## src/rtl/display_pkg.sv

```systemverilog
// Shared types and constants for the multiplexed seven-segment display scanner.
package display_pkg;

  typedef enum logic [1:0] {
    OFF   = 2'd0,
    BLANK = 2'd1,
    ON    = 2'd2
  } state_e;

  localparam logic [7:0] SEG_ALL_OFF = 8'hFF;

  localparam int unsigned DEF_NUM_DIGITS   = 3;
  localparam int unsigned DEF_SCAN_DIV     = 100000;
  localparam int unsigned DEF_BLANK_CYCLES = 1000;

endpackage

```

## src/rtl/hexto7seg.sv

```systemverilog
// Hex nibble to active-high seven-segment pattern, bit order gfedcba.
module hexto7seg (
  input  logic [3:0] hex,
  output logic [6:0] seg_c
);

  always_comb begin
    seg_c = 7'h00;
    unique case (hex)
      4'h0: seg_c = 7'h3F;
      4'h1: seg_c = 7'h06;
      4'h2: seg_c = 7'h5B;
      4'h3: seg_c = 7'h4F;
      4'h4: seg_c = 7'h66;
      4'h5: seg_c = 7'h6D;
      4'h6: seg_c = 7'h7D;
      4'h7: seg_c = 7'h07;
      4'h8: seg_c = 7'h7F;
      4'h9: seg_c = 7'h6F;
      4'hA: seg_c = 7'h77;
      4'hB: seg_c = 7'h7C;
      4'hC: seg_c = 7'h39;
      4'hD: seg_c = 7'h5E;
      4'hE: seg_c = 7'h79;
      4'hF: seg_c = 7'h71;
      default: seg_c = 7'h00;
    endcase
  end

endmodule

```

## src/rtl/seven_seg_scanner.sv

```systemverilog
// Time-multiplexed seven-segment driver with blanking between digits and a
// double-buffered display image that only swaps on frame boundaries.
module seven_seg_scanner
  import display_pkg::*;
#(
  parameter int unsigned NUM_DIGITS   = DEF_NUM_DIGITS,
  parameter int unsigned SCAN_DIV     = DEF_SCAN_DIV,
  parameter int unsigned BLANK_CYCLES = DEF_BLANK_CYCLES
) (
  input  logic                    clk,
  input  logic                    rst_n,
  input  logic                    enable,
  input  logic                    upd_valid,
  output logic                    upd_ready,
  input  logic [4*NUM_DIGITS-1:0] upd_value,
  input  logic [NUM_DIGITS-1:0]   upd_dp,
  input  logic [NUM_DIGITS-1:0]   upd_blank,
  output logic [7:0]              seg_n,
  output logic [NUM_DIGITS-1:0]   digit_en_n
);

  localparam int unsigned CNT_W = $clog2(SCAN_DIV);
  localparam int unsigned IDX_W = (NUM_DIGITS > 1) ? $clog2(NUM_DIGITS) : 1;
  localparam int unsigned VAL_W = 4 * NUM_DIGITS;

  typedef struct packed {
    logic [VAL_W-1:0]      value;
    logic [NUM_DIGITS-1:0] dp;
    logic [NUM_DIGITS-1:0] blank;
  } image_t;

  localparam image_t IMAGE_RESET = '{value: '0, dp: '0, blank: '1};

  state_e                state_q, state_d;
  logic [CNT_W-1:0]      cnt_q, cnt_d;
  logic [IDX_W-1:0]      idx_q, idx_d;
  image_t                pend_q, pend_d;
  image_t                shadow_q, shadow_d;
  logic                  pending_q, pending_d;
  logic [7:0]            seg_n_q, seg_n_d;
  logic [NUM_DIGITS-1:0] digit_en_n_q, digit_en_n_d;

  logic       slot_end, last_idx, frame_end, accept, copy;
  logic [3:0] nib_sel;
  logic       dp_sel, blank_sel;
  logic [6:0] dec_seg_c;

  assign slot_end  = (cnt_q == CNT_W'(SCAN_DIV - 1));
  assign last_idx  = (idx_q == IDX_W'(NUM_DIGITS - 1));
  assign frame_end = (state_q == ON) && slot_end && last_idx;
  assign accept    = upd_valid && !pending_q;
  assign copy      = pending_q && (frame_end || (state_q == OFF));

  assign upd_ready  = !pending_q;
  assign seg_n      = seg_n_q;
  assign digit_en_n = digit_en_n_q;

  // State and datapath registers
  always_ff @(posedge clk or negedge rst_n) begin
    if (!rst_n) begin
      state_q      <= OFF;
      cnt_q        <= '0;
      idx_q        <= '0;
      pend_q       <= IMAGE_RESET;
      shadow_q     <= IMAGE_RESET;
      pending_q    <= 1'b0;
      seg_n_q      <= SEG_ALL_OFF;
      digit_en_n_q <= '1;
    end else begin
      state_q      <= state_d;
      cnt_q        <= cnt_d;
      idx_q        <= idx_d;
      pend_q       <= pend_d;
      shadow_q     <= shadow_d;
      pending_q    <= pending_d;
      seg_n_q      <= seg_n_d;
      digit_en_n_q <= digit_en_n_d;
    end
  end

  // Scan sequencing: one slot counter spans the blank and lit phases of a digit
  always_comb begin
    state_d = state_q;
    cnt_d   = cnt_q;
    idx_d   = idx_q;
    unique case (state_q)
      OFF: begin
        cnt_d = '0;
        idx_d = '0;
        if (enable) state_d = BLANK;
      end
      BLANK: begin
        cnt_d = cnt_q + CNT_W'(1);
        if (cnt_q == CNT_W'(BLANK_CYCLES - 1)) state_d = ON;
      end
      ON: begin
        if (slot_end) begin
          state_d = BLANK;
          cnt_d   = '0;
          idx_d   = last_idx ? '0 : idx_q + IDX_W'(1);
        end else begin
          cnt_d = cnt_q + CNT_W'(1);
        end
      end
      default: state_d = OFF;
    endcase
    if (!enable) begin
      state_d = OFF;
      cnt_d   = '0;
      idx_d   = '0;
    end
  end

  // Pending/shadow double buffer; a copy always wins over a new acceptance
  always_comb begin
    pend_d    = pend_q;
    shadow_d  = shadow_q;
    pending_d = pending_q;
    if (copy) begin
      shadow_d  = pend_q;
      pending_d = 1'b0;
    end else if (accept) begin
      pend_d    = '{value: upd_value, dp: upd_dp, blank: upd_blank};
      pending_d = 1'b1;
    end
  end

  always_comb begin
    nib_sel   = 4'h0;
    dp_sel    = 1'b0;
    blank_sel = 1'b1;
    for (int unsigned i = 0; i < NUM_DIGITS; i++) begin
      if (idx_d == IDX_W'(i)) begin
        nib_sel   = shadow_d.value[4*i +: 4];
        dp_sel    = shadow_d.dp[i];
        blank_sel = shadow_d.blank[i];
      end
    end
  end

  hexto7seg u_hexto7seg (
    .hex   (nib_sel),
    .seg_c (dec_seg_c)
  );

  // Outputs are computed from next state so the registered pins line up with state_q
  always_comb begin
    seg_n_d      = SEG_ALL_OFF;
    digit_en_n_d = '1;
    for (int unsigned i = 0; i < NUM_DIGITS; i++) begin
      digit_en_n_d[i] = !((state_d == ON) && (idx_d == IDX_W'(i)));
    end
    if ((state_d == ON) && !blank_sel) seg_n_d = {~dp_sel, ~dec_seg_c};
  end

endmodule

```

## config.mk

```make
export PLATFORM = ihp-sg13g2
export DESIGN_NAME = seven_seg_scanner
export DESIGN_NICKNAME = d
export VERILOG_FILES = /design/src/rtl/display_pkg.sv /design/src/rtl/hexto7seg.sv /design/src/rtl/seven_seg_scanner.sv
export SDC_FILE = /design/constraint.sdc
export NUM_CORES = 1
export LEC_CHECK = 0
export BUFFER_PORTS_ARGS = -buffer_cell sg13g2_buf_2
export CORE_ASPECT_RATIO = 0.9
export CORE_UTILIZATION = 39
export DETAILED_ROUTE_END_ITERATION = 10
export PLACE_DENSITY = 0.61
export SYNTH_ARGS = -nofsm -noshare
export SYNTH_HDL_FRONTEND = slang
export SYNTH_SLANG_ARGS = --single-unit
export TNS_END_PERCENT = 30
```

## constraint.sdc

```tcl
create_clock -name clk -period 2.5 [get_ports clk]
set_clock_uncertainty 0.1 [all_clocks]
set_input_delay 0.375 -clock clk [delete_from_list [all_inputs] [get_ports clk]]
set_output_delay 0.375 -clock clk [all_outputs]
set_load 0.005 [all_outputs]
```

==> metrics.txt, run 1 <==
status finished with violations; failing checks fanout limit; DRC viols 0; wire length on Metal4 165 um; core area 15600 um^2; sequential share of the synthesized area 54.2%; Final period util between 80% and 90%; Seq pwr share 60.2%; Distinct cells, synth 33; Layout area overhead 12.7%; LEAKAGE between 0.5 and 0.6 uW; main area contributors after synthesis dfrbpq_1 54%, mux2_1 7.8%, nor2_1 4.3%; Fmax 0.445 GHz; CP arrival ~2.4 ns; synthesized instance count 340; synth cell count leaders 69 x dfrbpq_1, 37 x nor2_1, 27 x inv_1, 27 x mux2_1; drt via density 6.17; worst vdd ir about 4900 uV; n_taps 0; Hold-fix buffers, CTS 0; Min-Delay Path Class in -> reg; clock share of power between 20% and 30%; Logic pwr share about 13%; cell mode on critical path buf_1; row cnt 31; clk sink count 69; CP max stage cell and4_1; Critical Path Sink Type flip-flop; Max Slew Vio Count 0; FF+latch count, synth between 60 and 70; post-synth top area share 54.2%; critical-path cell list nor4_2 > and4_1 > nand3_1 > a21oi_2 > buf_1 > a21oi_1 > o21ai_1 > nand4_1 > buf_1 > nor4_1; cell area after placement between 6000 and 7000 um^2; worst-margin pin slew 0.346 ns; P_sw around 550 uW; Initial DRC Count 98; final number of setup-violating endpoints 0; Relative slew margins 86.2%; IO Port Bufs 33; layout cell share with drive strength beyond 1 13.2%; Metal2 WL 5190 um; worst-case clock buffer depth 2; worst hold slack ~0.07 ns; Net Count, Synth around 360; final WL between 10000 and 15000 um; Vias approximately 2600; Die ar. ~26000 um^2; CP max FO 8; Final Hold Fails 0; ANT nets after route 0; largest net degree at the start of global routing 17; top_reg_cell synth dfrbpq_1; Root Driver buf_4; Switching Fraction a little under a fifth; first-pass iteration count of the detailed router 4; min cycle time layout between 2 and 2.5 ns; CP Class reg -> reg; Worst-path clk slew 0.03 ns; Synth Cell Area 6240 um^2; Fill cells ~940; Finished Cell Area 7030 um^2; Die H 155 um; Max-Cap Viols 0; CP required 2.60 ns; yosys warns 1; Final TNS setup 0 ns; pins over their fanout limit 1; H-Tree Depth 4; RSZ-0062 raised after global routing false; initial antenna violation count 0; Ports 34; largest area contributor in the netlist dfrbpq_1; GR Overflow Total 0; cell-internal power about 2400 uW; Avg Cell Area, Syn roughly 18 um^2; pwr/cell area ~420 nW/um^2; Metal3 wire len 4930 um; Num CTS Buffers 17; vias in the first global route around 2800; GRT Total Usage 5.74%; most common cell in the netlist dfrbpq_1; placer congestion estimate 0.499; setup repair bufs after CTS 0; first-pass GRT wire length ~17000 um; starting density of the core roughly two fifths; ant diodes 0; die width 168 um; # resized after CTS 0; biggest cell delay along the critical path between 0.2 and 0.3 ns; CTS tree done; critical path startpoint category flip-flop; Clock Latency Late Sink roughly 0.33 ns; WL/cell 24.7 um; DP HPWL approximately 7700 um; Nets 430
==> layout make-up <==
cell class / instances / area [um^2] / area share [%]
clock inverter: 11 / 59.9 / 0.851
inverter: 27 / 147 / 2.09
clock buffer: 17 / 392 / 5.57
multi-input combinational: 226 / 2510 / 35.7
timing repair buffer: 67 / 546 / 7.76
sequential: 69 / 3380 / 48.1
==> final timing paths <==
path                                         end  slack (ns)  cells after the start                   from
hold / removal             pend_q[0]$_DFFE_PN1P_        0.07                      2           upd_blank[0]
setup reg to reg              seg_n[0]$_DFF_PN1_        0.25                     10  cnt_q[11]$_DFFE_PN0P_
min in group asynchronous  cnt_q[13]$_DFFE_PN0P_        0.18                      1                  rst_n
hold reg to reg             cnt_q[2]$_DFFE_PN0P_        0.19                      2   cnt_q[2]$_DFFE_PN0P_
setup / recovery              seg_n[0]$_DFF_PN1_        0.25                     10  cnt_q[11]$_DFFE_PN0P_
max in group asynchronous   cnt_q[2]$_DFFE_PN0P_        1.60                      3                  rst_n
==> per-layer routing <==
metal   track usage, %  part of all wire [%]  up-vias
Metal5               0                     0        -
Metal4               0                   1.6        0
Metal3            9.71                    48       49
Metal2            13.7                    50     1143
Metal1               -                     -     1381
==> registers in the layout (all words and copies together) (netlist names) <==
name,flops
pending_q,1
shadow_q,18
state_q,2
idx_q,2
cnt_q,17
seg_n,8
digit_en_n,3
pend_q,18
==> power by group through the flow <==
stage | logic, uW | clock network, uW | registers (uW)
3_5_place_dp | 367 | 0 | 1800
5_1_grt | 413 | 875 | 1800
4_1_cts | 371 | 826 | 1790
3_3_place_gp | 363 | 0 | 1800
2_1_floorplan | 301 | 0 | 1770
6_report | 371 | 809 | 1780
==> stage by stage <==
step | power (uW) | std cells | util, % | worst slack, ns
after CTS | 2980 | 417 | 45.1 | 0.206
after global placement | 2160 | 389 | 42.2 | 0.260
final | 2960 | 417 | 45.1 | 0.251
after detailed placement | 2170 | 389 | 42.2 | 0.240
after global routing | 3090 | 417 | 45.1 | 0.0128
after floorplan | 2070 | 340 | - | 0.554
==> cell usage in the layout (no fill, tap or decap), drive strengths merged <==
master and count:
inv 38, a221oi 12, buf 84, nor2 37, nand2 13, mux4 1, a21o 1, or4 1
nand3 16, nand2b 7, mux2 27, and2 12, nor4 5, and4 8, a21oi 17, xor2 9
nor2b 15, o21ai 13, a22oi 2, nor3 6, xnor2 6, or2 2, nand4 13, dfrbpq 69
and3 3
==> cells by family (layout without fill, tap and decap cells) <==
logic type,Yosys count,after routing,synth area share [%]
AND/OR/NAND/NOR,138,138,20.5
flip-flops,69,69,54.2
AO/OA/AOI/OAI,45,45,7.79
buffers and inverters,45,122,5.64
multiplexers,28,28,8.46
XOR/XNOR,15,15,3.49
==> critical path: cells and delay by family, from the launching register on <==
| kind | cells | cell delay [ns] |
|---|---|---|
| AND/OR/NAND/NOR | 5 | 0.88 |
| flip-flops | 1 | 0.23 |
| AO/OA/AOI/OAI | 3 | 0.51 |
| buffers and inverters | 2 | 0.39 |
(Power assumes the default switching activity.)
==> run 2: changes to the inputs <==
SYNTH_HIERARCHICAL = 1   (was unset)
==> run 2 against run 1 <==
The flow still finishes with violations (fanout limit). Critical path depth is 3 higher. Total power is 2.0% higher. Fmax is 1.1% lower. Synthesized cell count is 2.6% lower. Flip-flop and latch count stayed put. Core utilization hardly changed. Hold slack better by 0.00066 ns. Final cell count is 1.9% lower. First-iteration DRC count is 87% higher. Combinational power is 13% higher. Highest routed layer unchanged.
==> metrics.txt, run 2 <==
busiest grt layer Metal2 (unchanged); placer congestion estimate 0.496 (was 0.499); synth cell count leaders 69 x dfrbpq_1, 39 x mux2_1, 31 x nor2_1, 23 x inv_1, 21 x and2_1 (was 69 x dfrbpq_1, 37 x nor2_1, 27 x inv_1, 27 x mux2_1); starting density of the core 40.2% (was 40.1%); sequential share of the synthesized area 54.0% (was 54.2%); Synth Cell Area 6260 um^2 (was 6240 um^2); worst-case clock buffer depth 2 (unchanged); Die H 155 um (about the same); worst vdd ir 3480 uV (was 4920 uV); Ports 34 (unchanged); final worst setup slack 0.227 ns (was 0.251 ns); CTS tree done (unchanged); Max Slew Vio Count 0 (unchanged); post-synth top area share 54.0% (was 54.2%); top_reg_cell synth dfrbpq_1 (unchanged); Setup WS pre-CTS 0.203 ns (was 0.240 ns); FF+latch count, synth 69 (unchanged); n_taps 0 (unchanged); CP arrival 2.39 ns (was 2.35 ns); Net Count, Synth 353 (was 362); cell-internal power 2460 uW (was 2420 uW); Logic pwr share 13.9% (was 12.5%); IO Port Bufs 33 (unchanged); Initial DRC Count 183 (was 98); Max-Cap Viols 0 (unchanged); clk sink count 69 (unchanged); worst hold slack 0.0709 ns (was 0.0702 ns); Critical Path Sink Type flip-flop (unchanged); Switching Fraction 18.7% (was 18.5%); Final period util 90.9% (was 89.9%); Worst-path clk slew 0.03 ns (about the same); final number of setup-violating endpoints 0 (unchanged); ant diodes 0 (unchanged); Fmax 0.440 GHz (was 0.445 GHz); first-pass GRT wire length 16500 um (was 16900 um); critical path startpoint category flip-flop (unchanged); layout cell share with drive strength beyond 1 15.2% (was 13.2%); ANT nets after route 0 (unchanged); row cnt 31 (unchanged); Min-Delay Path Class in -> reg (unchanged); die width 169 um (was 168 um); Layout area overhead 12.2% (was 12.7%); core area 15600 um^2 (unchanged); largest net degree at the start of global routing 17 (unchanged); initial antenna violation count 0 (unchanged); worst-margin pin slew 0.374 ns (was 0.346 ns); LEAKAGE 0.567 uW (was 0.565 uW); H-Tree Depth 4 (unchanged); min cycle time layout 2.27 ns (was 2.25 ns); RSZ-0062 raised after global routing false (unchanged); commonest non-fill, non-tap cells in the layout 69 x dfrbpq_1, 39 x mux2_1, 35 x buf_2 (was 69 x dfrbpq_1, 38 x inv_1, 37 x nor2_1); CP max FO 8 (unchanged); final WL 10200 um (was 10300 um); Seq pwr share 59.3% (was 60.2%); DP HPWL 7470 um (was 7700 um); largest area contributor in the netlist dfrbpq_1 (unchanged); Final TNS setup 0 ns (unchanged); Distinct cells, synth 33 (unchanged); pwr/cell area 430 nW/um^2 (was 421 nW/um^2); P_sw 565 uW (was 549 uW); Num CTS Buffers 17 (unchanged); Metal3 GRT Util 9.92% (was 9.71%); yosys warns 4 (was 1); Die ar. 26200 um^2 (was 26100 um^2); first-pass iteration count of the detailed router 4 (unchanged); clock share of power 26.9% (was 27.3%); vias in the first global route 2775 (was 2768); Hold-fix buffers, CTS 0 (unchanged); drt via density 6.39 (was 6.17); Avg Cell Area, Syn 18.9 um^2 (was 18.4 um^2); biggest regs pend_q: 18 flops, shadow_q: 18 flops, cnt_q: 17 flops (unchanged); Root Driver buf_4 (unchanged); pins over their fanout limit 1 (unchanged); synthesized instance count 331 (was 340); failing checks fanout limit (unchanged); CP Class reg -> reg (unchanged); CP required 2.62 ns (was 2.60 ns); WL/cell 24.8 um (was 24.7 um); Final Hold Fails 0 (unchanged); GRT Total Usage 5.58% (was 5.74%); status finished with violations (unchanged); Clock Latency Late Sink 0.33 ns (about the same); Vias 2614 (was 2573); most common cell after layout, fill and taps aside dfrbpq_1 (unchanged); GRT Metal2 Usage 12.7% (was 13.7%); most common cell in the netlist dfrbpq_1 (unchanged); main area contributors after synthesis dfrbpq_1 54%, mux2_1 11%, nor2_1 3.6% (was dfrbpq_1 54%, mux2_1 7.8%, nor2_1 4.3%); GR Overflow Total 0 (unchanged); DRC viols 0 (unchanged); Relative slew margins 85.1% (was 86.2%); Nets 422 (was 430); Metal4 Use GR 0% (unchanged)
==> run 2: cell count changes in the layout (fill, tap and decap cells not counted), sizes merged, moves of 4 or more <==
| cell | change |
|---|---|
| nand3 | -7 |
| a21o | +6 |
| a22oi | +4 |
| and4 | -6 |
| mux2 | +12 |
| and2 | +10 |
| nor2b | -5 |
| a221oi | -8 |
| nor2 | -4 |
| nand4 | -4 |
| nor4 | +6 |
| inv | -4 |
| xor2 | -5 |
==> run 2: per-stage QoR <==
| stage | utilization (%) | instance area, um^2 | cells | total power [uW] |
|---|---|---|---|---|
| global route | 45.1 | 7030 | 409 | 3160 |
| CTS | 45.1 | 7030 | 409 | 3050 |
| detailed placement | 42.2 | 6580 | 381 | 2220 |
| global placement | 42.2 | 6580 | 381 | 2220 |
| finish | 45.1 | 7030 | 409 | 3020 |
| floorplan | - | 6260 | 331 | 2140 |
==> run 2: logic make-up after synthesis <==
group,count (synthesis),synth area share [%]
flip-flops,69,54.0
XOR/XNOR,7,1.62
AND/OR/NAND/NOR,132,19.9
buffers and inverters,37,5.42
AO/OA/AOI/OAI,47,7.76
multiplexers,39,11.3
==> run 2: worst paths after layout <==
check	cells past startpoint	slack, ns	from	to
max	13	0.23	cnt_q[0]$_DFFE_PN0P_	seg_n[0]$_DFF_PN1_
min	2	0.07	upd_blank[1]	pend_q[1]$_DFFE_PN1P_
max reg2reg	13	0.23	cnt_q[0]$_DFFE_PN0P_	seg_n[0]$_DFF_PN1_
min reg2reg	2	0.21	pend_q[1]$_DFFE_PN1P_	pend_q[1]$_DFFE_PN1P_
max in group asynchronous	4	1.47	rst_n	cnt_q[3]$_DFFE_PN0P_
min in group asynchronous	1	0.15	rst_n	pend_q[9]$_DFFE_PN0P_
==> run 2: metal layers <==
metal	vias up	routed length [um]
Metal5	-	0
Metal4	0	134
Metal3	31	5110
Metal2	1231	4910
Metal1	1352	-
==> run 2: repair_timing <==
| action | CTS | global route |
|---|---|---|
| resized for setup | 0 | 1 |
| setup buffers | 0 | 0 |
| setup endpoints to repair | 0 | 3 |
==> run 2: layout make-up <==
cell class              instances  area [um^2]
clock buffers                  17          392
clock inverters                11         59.9
fillers                       938         8550
inverters                      23          125
multi-input cells             225         2540
flip-flops and latches         69         3380
repair buffers                 64          528
==> run 2: power groups by stage <==
stage,sequential (uW),clock [uW],combinational [uW]
floorplan,1790,0,355
global placement,1810,0,412
detailed placement,1810,0,412
CTS,1800,832,419
global route,1810,881,469
finish,1790,812,419
==> run 2: critical path, cell delays in order (launching register included) <==
cell and delay (ns):
dfrbpq_1 0.24, and4_1 0.21, nand3_1 0.14, nor4_1 0.19, o21ai_1 0.09, buf_2 0.14, buf_1 0.16, mux2_1 0.16
mux2_1 0.12, a21o_1 0.19, nor2b_1 0.14, nor2b_1 0.13, a221oi_1 0.05, and2_1 0.10
==> run 3: changes to the inputs <==
CTS_BUF_LIST = sg13g2_buf_8   (was unset)
==> run 3 against run 2 <==
Register-to-register slack is essentially flat. Final area grew 0.13%. Largest power group unchanged. Final cell count is the same. Flip-flop and latch count is the same. The flow still finishes with violations (fanout limit). Count of clock-buffer cells in the layout is the same. Sequential share of layout area shrank 0.062 points.
==> metrics.txt, run 3 (same netlist as run 2, synthesis figures left out) <==
RSZ-0062 raised after global routing false (unchanged); Min-Delay Path Class in -> reg (unchanged); ANT nets after route 0 (unchanged); largest net degree at the start of global routing 17 (unchanged); Switching Fraction 18.6% (was 18.7%); status finished with violations (unchanged); CP required 2.51 ns (was 2.62 ns); WL/cell 24.9 um (was 24.8 um); min cycle time layout 2.26 ns (was 2.27 ns); final number of setup-violating endpoints 0 (unchanged); Final period util 90.4% (was 90.9%); drt via density 6.34 (was 6.39); Worst-path clk slew 0.03 ns (about the same); Clock Latency Late Sink 0.22 ns (was 0.33 ns); die width 169 um (unchanged); Max Slew Vio Count 0 (unchanged); first-pass GRT wire length 16500 um (unchanged); DRC viols 0 (unchanged); Nets 422 (unchanged); final WL 10200 um (about the same); worst-case clock buffer depth 2 (unchanged); Die H 155 um (unchanged); P_sw 566 uW (was 565 uW); Logic pwr share 13.8% (was 13.9%); CTS tree done (unchanged); Layout area overhead 12.4% (was 12.2%); worst vdd ir 3490 uV (was 3480 uV); pins over their fanout limit 1 (unchanged); critical path startpoint category flip-flop (unchanged); Relative slew margins 85.1% (unchanged); Vias 2595 (was 2614); placer congestion estimate 0.496 (unchanged); Finished Cell Area 7040 um^2 (was 7030 um^2); H-Tree Depth 4 (unchanged); cell area after placement 6580 um^2 (unchanged); fin cells 409 (unchanged); CP max FO 8 (unchanged); worst-margin pin slew 0.374 ns (unchanged); IO Port Bufs 33 (unchanged); initial antenna violation count 0 (unchanged); Root Driver buf_8 (was buf_4); clk sink count 69 (unchanged); vias in the first global route 2775 (unchanged); most common cell after layout, fill and taps aside dfrbpq_1 (unchanged); starting density of the core 40.2% (unchanged); Seq pwr share 59.0% (was 59.3%); row cnt 31 (unchanged); layout cell share with drive strength beyond 1 15.2% (unchanged); failing checks fanout limit (unchanged); biggest regs pend_q: 18 flops, shadow_q: 18 flops, cnt_q: 17 flops (unchanged); Num CTS Buffers 17 (unchanged); Final TNS setup 0 ns (unchanged); Die ar. 26200 um^2 (unchanged); cell-internal power 2470 uW (was 2460 uW); Final Hold Fails 0 (unchanged); DP HPWL 7470 um (unchanged); wire length on Metal4 121 um (was 134 um); Tot Pwr 3040 uW (was 3020 uW); pwr/cell area 432 nW/um^2 (was 430 nW/um^2); clock share of power 27.1% (was 26.9%); CP arrival 2.27 ns (was 2.39 ns); commonest non-fill, non-tap cells in the layout 69 x dfrbpq_1, 39 x mux2_1, 35 x buf_2 (unchanged); Ports 34 (unchanged); GRT Total Usage 5.58% (unchanged); Initial DRC Count 147 (was 183); n_taps 0 (unchanged); setup repair bufs after CTS 0 (unchanged); Max-Cap Viols 0 (unchanged); Metal2 WL 4970 um (was 4910 um); Critical Path Sink Type flip-flop (unchanged); Inst Count DP 381 (unchanged); CP Class reg -> reg (unchanged); core area 15600 um^2 (unchanged); ant diodes 0 (unchanged); LEAKAGE 0.567 uW (about the same); GR Overflow Total 0 (unchanged); Metal3 wire len 5090 um (was 5110 um); first-pass iteration count of the detailed router 4 (unchanged); Fmax 0.442 GHz (was 0.440 GHz)
-- run 3: final timing paths --
path / slack, ns / depth (start not counted) / from / end
min: 0.18 / 2 / upd_blank[1] / pend_q[1]$_DFFE_PN1P_
min in group asynchronous: 0.26 / 1 / rst_n / pend_q[9]$_DFFE_PN0P_
max: 0.24 / 13 / cnt_q[0]$_DFFE_PN0P_ / seg_n[0]$_DFF_PN1_
max reg2reg: 0.24 / 13 / cnt_q[0]$_DFFE_PN0P_ / seg_n[0]$_DFF_PN1_
min reg2reg: 0.21 / 2 / pend_q[1]$_DFFE_PN1P_ / pend_q[1]$_DFFE_PN1P_
max in group asynchronous: 1.36 / 4 / rst_n / cnt_q[0]$_DFFE_PN0P_
-- run 3: layout make-up --
type	count	area [um^2]
clock buffers	17	401
clock inverters	11	59.9
fillers	936	8540
inverters	23	125
multi-input cells	225	2540
flip-flops and latches	69	3380
repair buffers	64	528
-- run 3: through the flow --
stage	setup slack [ns]	hold slack (ns)	utilization, %
global placement	0.229	0.197	42.2
global route	0.0413	0.167	45.2
finish	0.239	0.180	45.2
detailed placement	0.203	0.197	42.2
floorplan	0.519	0.181	-
CTS	0.183	0.168	45.2
-- run 3: critical path, cell delays in order, from the launching register on --
cell	delay (ns)
dfrbpq_1	0.23
and4_1	0.21
nand3_1	0.14
nor4_1	0.19
o21ai_1	0.09
buf_2	0.14
buf_1	0.16
mux2_1	0.16
mux2_1	0.12
a21o_1	0.20
nor2b_1	0.14
nor2b_1	0.13
a221oi_1	0.05
and2_1	0.10
-- run 3: metal layers --
metal | vias up | part of all wire (%) | GRT usage, %
Metal4 | 0 | 1.2 | 0
Metal1 | 1353 | - | -
Metal5 | - | 0 | 0
Metal3 | 27 | 50 | 9.92
Metal2 | 1215 | 49 | 12.7
-- run 3: repair_timing --
item                                   in CTS  in global routing
resized for setup                           0                  1
endpoints found under the hold margin       0                  0
setup endpoints to repair                   0                  3
hold buffers                                0                  0
-- run 3: power by group through the flow --
stage	combinational [uW]	sequential (uW)	clock, uW
floorplan	355	1790	0
CTS	419	1800	843
finish	420	1790	825
global placement	412	1810	0
detailed placement	412	1810	0
global route	469	1810	891
